File: src/rtl/mem_data_sub.sv
// mem_data_sub: CPU data memory behind the MEM stage.
// Byte/half/word loads and stores with sign or zero extension, one-cycle
// registered reads, and a clear sweep of every word after reset.
// Optional feature macro: MEM_DATA_ALIGN_CHECK_EN (misaligned/reserved
// access detection; faulty stores dropped, faulty loads return 0, err pulses).
module mem_data_sub #(
    parameter int unsigned ADDR_W = 7,
    parameter int unsigned DATA_W = 32
) (
    input  logic              clk,
    input  logic              rst,
    input  logic [ADDR_W+1:0] addr,
    input  logic              rd,
    input  logic              wr,
    input  logic [1:0]        size,
    input  logic              sign,
    input  logic [31:0]       wdata,
    output logic [31:0]       rdata,
    output logic              rvalid,
    output logic              err,
    output logic              busy
);

    localparam int unsigned WORD_W = 32;
    localparam int unsigned DEPTH  = 1 << ADDR_W;
    localparam logic [ADDR_W-1:0] CNT_LAST = '1;

    // Only 32-bit words are supported
    generate
        if (DATA_W != WORD_W) begin : g_bad_data_w
            $error("mem_data_sub: DATA_W must be 32");
        end
    endgenerate

    typedef enum logic {
        CLEAR = 1'b0,
        IDLE  = 1'b1
    } state_t;

    state_t            state, state_nxt;
    logic [ADDR_W-1:0] cnt, cnt_nxt;
    logic              clr_we;
    logic              acc_en;

    logic [WORD_W-1:0] mem [DEPTH];

    logic [ADDR_W-1:0] widx;
    logic [1:0]        lane;
    logic [3:0]        be;
    logic [31:0]       wshaped;
    logic [1:0]        sh;
    logic              fault;
    logic [31:0]       rword;
    logic [31:0]       shifted;
    logic [31:0]       ld_val;
    logic              st_en;
    logic              ld_en;

    assign widx = addr[ADDR_W+1:2];
    assign lane = addr[1:0];

    // State, sweep counter and busy flag
    always_ff @(posedge clk) begin
        if (rst) begin
            state <= CLEAR;
            cnt   <= '0;
            busy  <= 1'b1;
        end else begin
            state <= state_nxt;
            cnt   <= cnt_nxt;
            busy  <= (state_nxt == CLEAR);
        end
    end

    // Next state: sweep one word per cycle, then accept requests
    always_comb begin
        state_nxt = state;
        cnt_nxt   = cnt;
        clr_we    = 1'b0;
        acc_en    = 1'b0;
        case (state)
            CLEAR: begin
                clr_we  = 1'b1;
                cnt_nxt = cnt + ADDR_W'(1);
                if (cnt == CNT_LAST) begin
                    state_nxt = IDLE;
                end
            end
            IDLE: begin
                acc_en = 1'b1;
            end
            default: state_nxt = CLEAR;
        endcase
    end

    // Access decode: lane enables, replicated store data, load shift, fault
    always_comb begin
        be      = 4'b1111;
        wshaped = wdata;
        sh      = 2'd0;
        fault   = 1'b0;
        case (size)
            2'b00: begin
                be      = 4'b0001 << lane;
                wshaped = {4{wdata[7:0]}};
                sh      = lane;
            end
            2'b01: begin
                be      = addr[1] ? 4'b1100 : 4'b0011;
                wshaped = {2{wdata[15:0]}};
                sh      = {addr[1], 1'b0};
`ifdef MEM_DATA_ALIGN_CHECK_EN
                fault   = addr[0];
`endif
            end
            default: begin
`ifdef MEM_DATA_ALIGN_CHECK_EN
                fault   = (size == 2'b11) || (lane != 2'b00);
`endif
            end
        endcase
    end

    // Load extraction: move the selected lanes down, then extend
    always_comb begin
        rword   = mem[widx];
        shifted = rword >> {sh, 3'b000};
        case (size)
            2'b00:   ld_val = sign ? {{24{shifted[7]}}, shifted[7:0]}
                                   : {24'd0, shifted[7:0]};
            2'b01:   ld_val = sign ? {{16{shifted[15]}}, shifted[15:0]}
                                   : {16'd0, shifted[15:0]};
            default: ld_val = shifted;
        endcase
    end

    assign st_en = acc_en && wr && !fault && !rst;
    assign ld_en = acc_en && rd;

    // Storage: sweep clears, otherwise per-lane store
    always_ff @(posedge clk) begin
        if (clr_we) begin
            mem[cnt] <= '0;
        end else if (st_en) begin
            for (int i = 0; i < 4; i++) begin
                if (be[i]) begin
                    mem[widx][8*i +: 8] <= wshaped[8*i +: 8];
                end
            end
        end
    end

    // Registered load result; rdata holds between loads
    always_ff @(posedge clk) begin
        if (rst) begin
            rdata  <= '0;
            rvalid <= 1'b0;
        end else begin
            rvalid <= ld_en;
            if (ld_en) begin
                rdata <= fault ? 32'd0 : ld_val;
            end
        end
    end

`ifdef MEM_DATA_ALIGN_CHECK_EN
    // Error pulse one cycle after a faulty accepted request
    always_ff @(posedge clk) begin
        if (rst) begin
            err <= 1'b0;
        end else begin
            err <= acc_en && (rd || wr) && fault;
        end
    end
`else
    assign err = 1'b0;
`endif

endmodule

File: config.mk
export PLATFORM = ihp-sg13g2
export DESIGN_NAME = mem_data_sub
export DESIGN_NICKNAME = d
export VERILOG_FILES = /design/src/rtl/mem_data_sub.sv
export SDC_FILE = /design/constraint.sdc
export NUM_CORES = 2
export LEC_CHECK = 0
export BUFFER_PORTS_ARGS = -buffer_cell sg13g2_buf_2
export CELL_PAD_IN_SITES_DETAIL_PLACEMENT = 0
export CELL_PAD_IN_SITES_GLOBAL_PLACEMENT = 2
export CORE_MARGIN = 35
export CORE_UTILIZATION = 46
export CTS_CLUSTER_DIAMETER = 120
export DETAILED_ROUTE_END_ITERATION = 7
export GPL_ROUTABILITY_DRIVEN = 0
export PLACE_DENSITY_LB_ADDON = 0.05
export SLEW_MARGIN = 10
export SYNTH_ARGS = -nofsm -noshare
export SYNTH_HDL_FRONTEND = slang
export SYNTH_SLANG_ARGS = --single-unit
export TNS_END_PERCENT = 30
File: constraint.sdc
create_clock -name clk -period 2.6 [get_ports clk]
set_input_delay 0.52 -clock clk [delete_from_list [all_inputs] [get_ports clk]]
set_output_delay 0.52 -clock clk [all_outputs]
set_load 0.005 [all_outputs]
==> summary.txt <==
Floorplanning
  – Die ar.: 910900 sq um
  – Tapcells: 0
  – Starting Density: 46.20%
  – Die Wd: 954.4 microns
  – IO Pins: 83
  – Die height: 954.4 microns
  – Core area: 778700 sq um
  – Floorplan row count: 233

Drt
  – First-iteration detailed-routing DRC count: 9892
  – WL per Instance: 42.10 microns
  – Via count: 149200
  – Total wire length: 1027 mm
  – # DRC: 0
  – Routed Antenna Nets: 0
  – 1st-pass router iterations: 5
  – Vias per inst: 6.114

Global routing
  – GRT busiest layer: Metal2
  – First-pass GRT wire length: 1391 mm
  – Vias in the first global route: 149200
  – Gr usage total: 14.06%
  – GR Overflow Total: 0
  – Metal2 Track Usage GR: 30.96%
  – GRT Metal3 Usage: 24.88%
  – GRT Metal4 Usage: 0.8102%
  – Antenna violations before repair: 51
  – Largest net degree at the start of global routing: 17

Power and ir drop
  – Max VDD drop: 0.03204 V
  – Leak Pwr: 23420 nW
  – Pwr Total: 0.1537 W
  – Power Density: 334.7 nW/um^2

Clocking
  – CTS tree: built
  – Clock Sinks: 4138
  – Hold buffers post-CTS: 0
  – CTS H-tree lvls: 7
  – Max clock buf depth: 5
  – CTS Root Buffer Type: buf_16
  – Register clock-pin slew on the reported worst setup and hold paths: 20 ps
  – Cts bufs inserted: 715
  – Worst skew pair latency: 580 ps

Final layout
  – Fill count: 38790
  – Final std cells w/o fill: 24410
  – Multi-input logic area: 129800 sq um
  – Share of post-route cells with drive strength above 1: 15.96%
  – Seq. cell area: 202700 sq um
  – Syn-to-layout area delta: 27.61%
  – Final net count: 24420

Setup path
  – Max incr delay on CP: 510 ps
  – Crit. End Element: flip-flop
  – Kind of critical path: input pin to flip-flop
  – Largest fanout on the critical path: 8
  – Required time of the critical path: 3050 ps
  – CP max-delay cell: o21ai_1
  – CP cell instances: buf_2 -> buf_4 -> buf_1 -> buf_8 -> buf_1 -> mux4_1 -> mux4_1 -> a22oi_1 -> o21ai_1 -> buf_2 -> or2_1 -> o21ai_1 -> buf_4 -> nand3b_1 -> o21ai_1
  – Setup crit start kind: input pin
  – Worst endpoint data arrival time: 3290 ps
  – Top cell by count, worst path: o21ai_1

Placed design
  – Pre-CTS setup slack: -1194 ps
  – Final HPWL DP: 835.2 mm
  – Dpl cells: 23650
  – IO buf count: 81

Logic synthesis
  – Synth Instances: 17070
  – Yosys Warn Count: 1
  – FF+latch count, synth: 4138
  – Dominant cells by area after synthesis: dfrbpq_1, mux4_1, o21ai_1
  – Avg Cell Area, Syn: 21.07 sq um
  – Synthesized cell area: 359800 sq um
  – Post-synth cell types: 40
  – Main synth FF type: dfrbpq_1
  – Share of the synthesized area in the top cell type: 56.34%
  – Post-synth top area cell: dfrbpq_1
  – Seq/Total Area, Yosys: 56.34%

Timing
  – Setup_tns: -2212 ps
  – Fin Clk Skew: 24.88 ps
  – Final Hold Violating Endpoints: 0
  – Setup Viol. Count Final: 29
  – Fmax: 0.3525 GHz
  – Number of max-fanout violations in the final report: 6
  – Worst slew margin: 73.23%
  – Post-route setup slack: -236.9 ps
  – Final worst path period share: 109.1%
  – Minimum clock period: 2837 ps
  – Fin. max-slew vios: 0
  – RSZ-0062 raised after global routing: yes
  – Worst-Margin Slew: 671.3 ps

Status
  – Outcome: finished with violations
  – Failing checks: fanout limit, setup timing

Min path
  – Worst hold path type: flip-flop to flip-flop

Flow run
  – Max-Cap Viols: 0
[sequential cells by signal, indices dropped and copies added, names as in the netlist]
name    flops
state       1
cnt         7
busy        1
mem      4096
rvalid      1
rdata      32
[cells in the final DEF (no fill, tap or decap), types with 90 or more instances in the layout]
cell type / instances
nand2_1: 4045
a22oi_1: 139
nand3_1: 218
tiehi: 4138
a21oi_1: 103
mux2_1: 621
buf_2: 743
buf_16: 837
buf_4: 1208
and2_1: 90
nor2_1: 201
mux4_1: 1116
buf_1: 1420
nand2b_1: 151
buf_8: 997
o21ai_1: 3823
dfrbpq_1: 4138
[timing repair]
item | in CTS | in global routing
setup buffers | 6 | 2
resized for setup | 20 | 16
pin swaps | 3 | 6
setup endpoints to repair | 32 | 39
[routing by layer]
layer	up-vias	wire (microns)
Metal1	74550	-
Metal2	70790	484400
Metal3	3733	492400
Metal4	152	47620
Metal5	-	2926
[worst paths after layout]
path | from | endpoint | slack [ps] | depth (start not counted)
worst max-delay path | addr[2] | rdata[11] | -240 | 15
worst min-delay path | mem[76][16] | mem[76][16] | 280 | 2
worst max register to register | mem[61][27] | rdata[11] | 70 | 10
worst min register to register | mem[76][16] | mem[76][16] | 280 | 2
[kinds of logic after synthesis]
group	count (synthesis)	share of synthesized area [%]
muxes	1737	14.95
and+or+nand+nor	4953	10.46
DFF	4138	56.34
xor gates and xnor gates	6	0.02421
AOI/OAI and AO/OA	4147	10.64
other	2	0.004034
buffers and inverters	2091	7.573
[power breakdown]
group,switching (W),internal [W]
Clock,0.0208,0.0404
Sequential,0.0000220,0.0863
Combinational,0.00315,0.00297
Total,0.0240,0.130
[synthesized netlist by cell type, types with 105 or more instances]
cell         n
a21oi_1    105
a22oi_1    139
buf_1      462
buf_2      558
buf_4      744
buf_8      223
dfrbpq_1  4138
mux2_1     621
mux4_1    1116
nand2_1   4045
nand2b_1   151
nand3_1    218
nor2_1     204
o21ai_1   3823
[through the flow]
stage | hold WS (ps) | utilization [%] | cell area [sq um]
floorplan | 260.3 | - | 389800
global placement | 269.2 | 54.70 | 426000
detailed placement | 274.3 | 54.70 | 426000
CTS | 113.1 | 58.93 | 458900
global route | 135.2 | 58.94 | 459000
finish | 278.9 | 58.96 | 459100
[critical path, delay by kind of cell]
kind / cells / cell delay, ps
buffers and inverters: 7 / 1040
multiplexers: 2 / 390
AO/OA/AOI/OAI: 4 / 1150
AND/OR/NAND/NOR: 2 / 190
[layout make-up]
type / instances / share of cell area [%]
diodes: 28 / 0.03320
clock buffers: 721 / 7.124
clock inverters: 3 / 0.004742
inverters: 49 / 0.06126
multi-input cells: 10840 / 28.28
flip-flops and latches: 4138 / 44.15
tie cells: 4139 / 6.543
repair buffers: 4484 / 13.80
(Power assumes the default switching activity.)
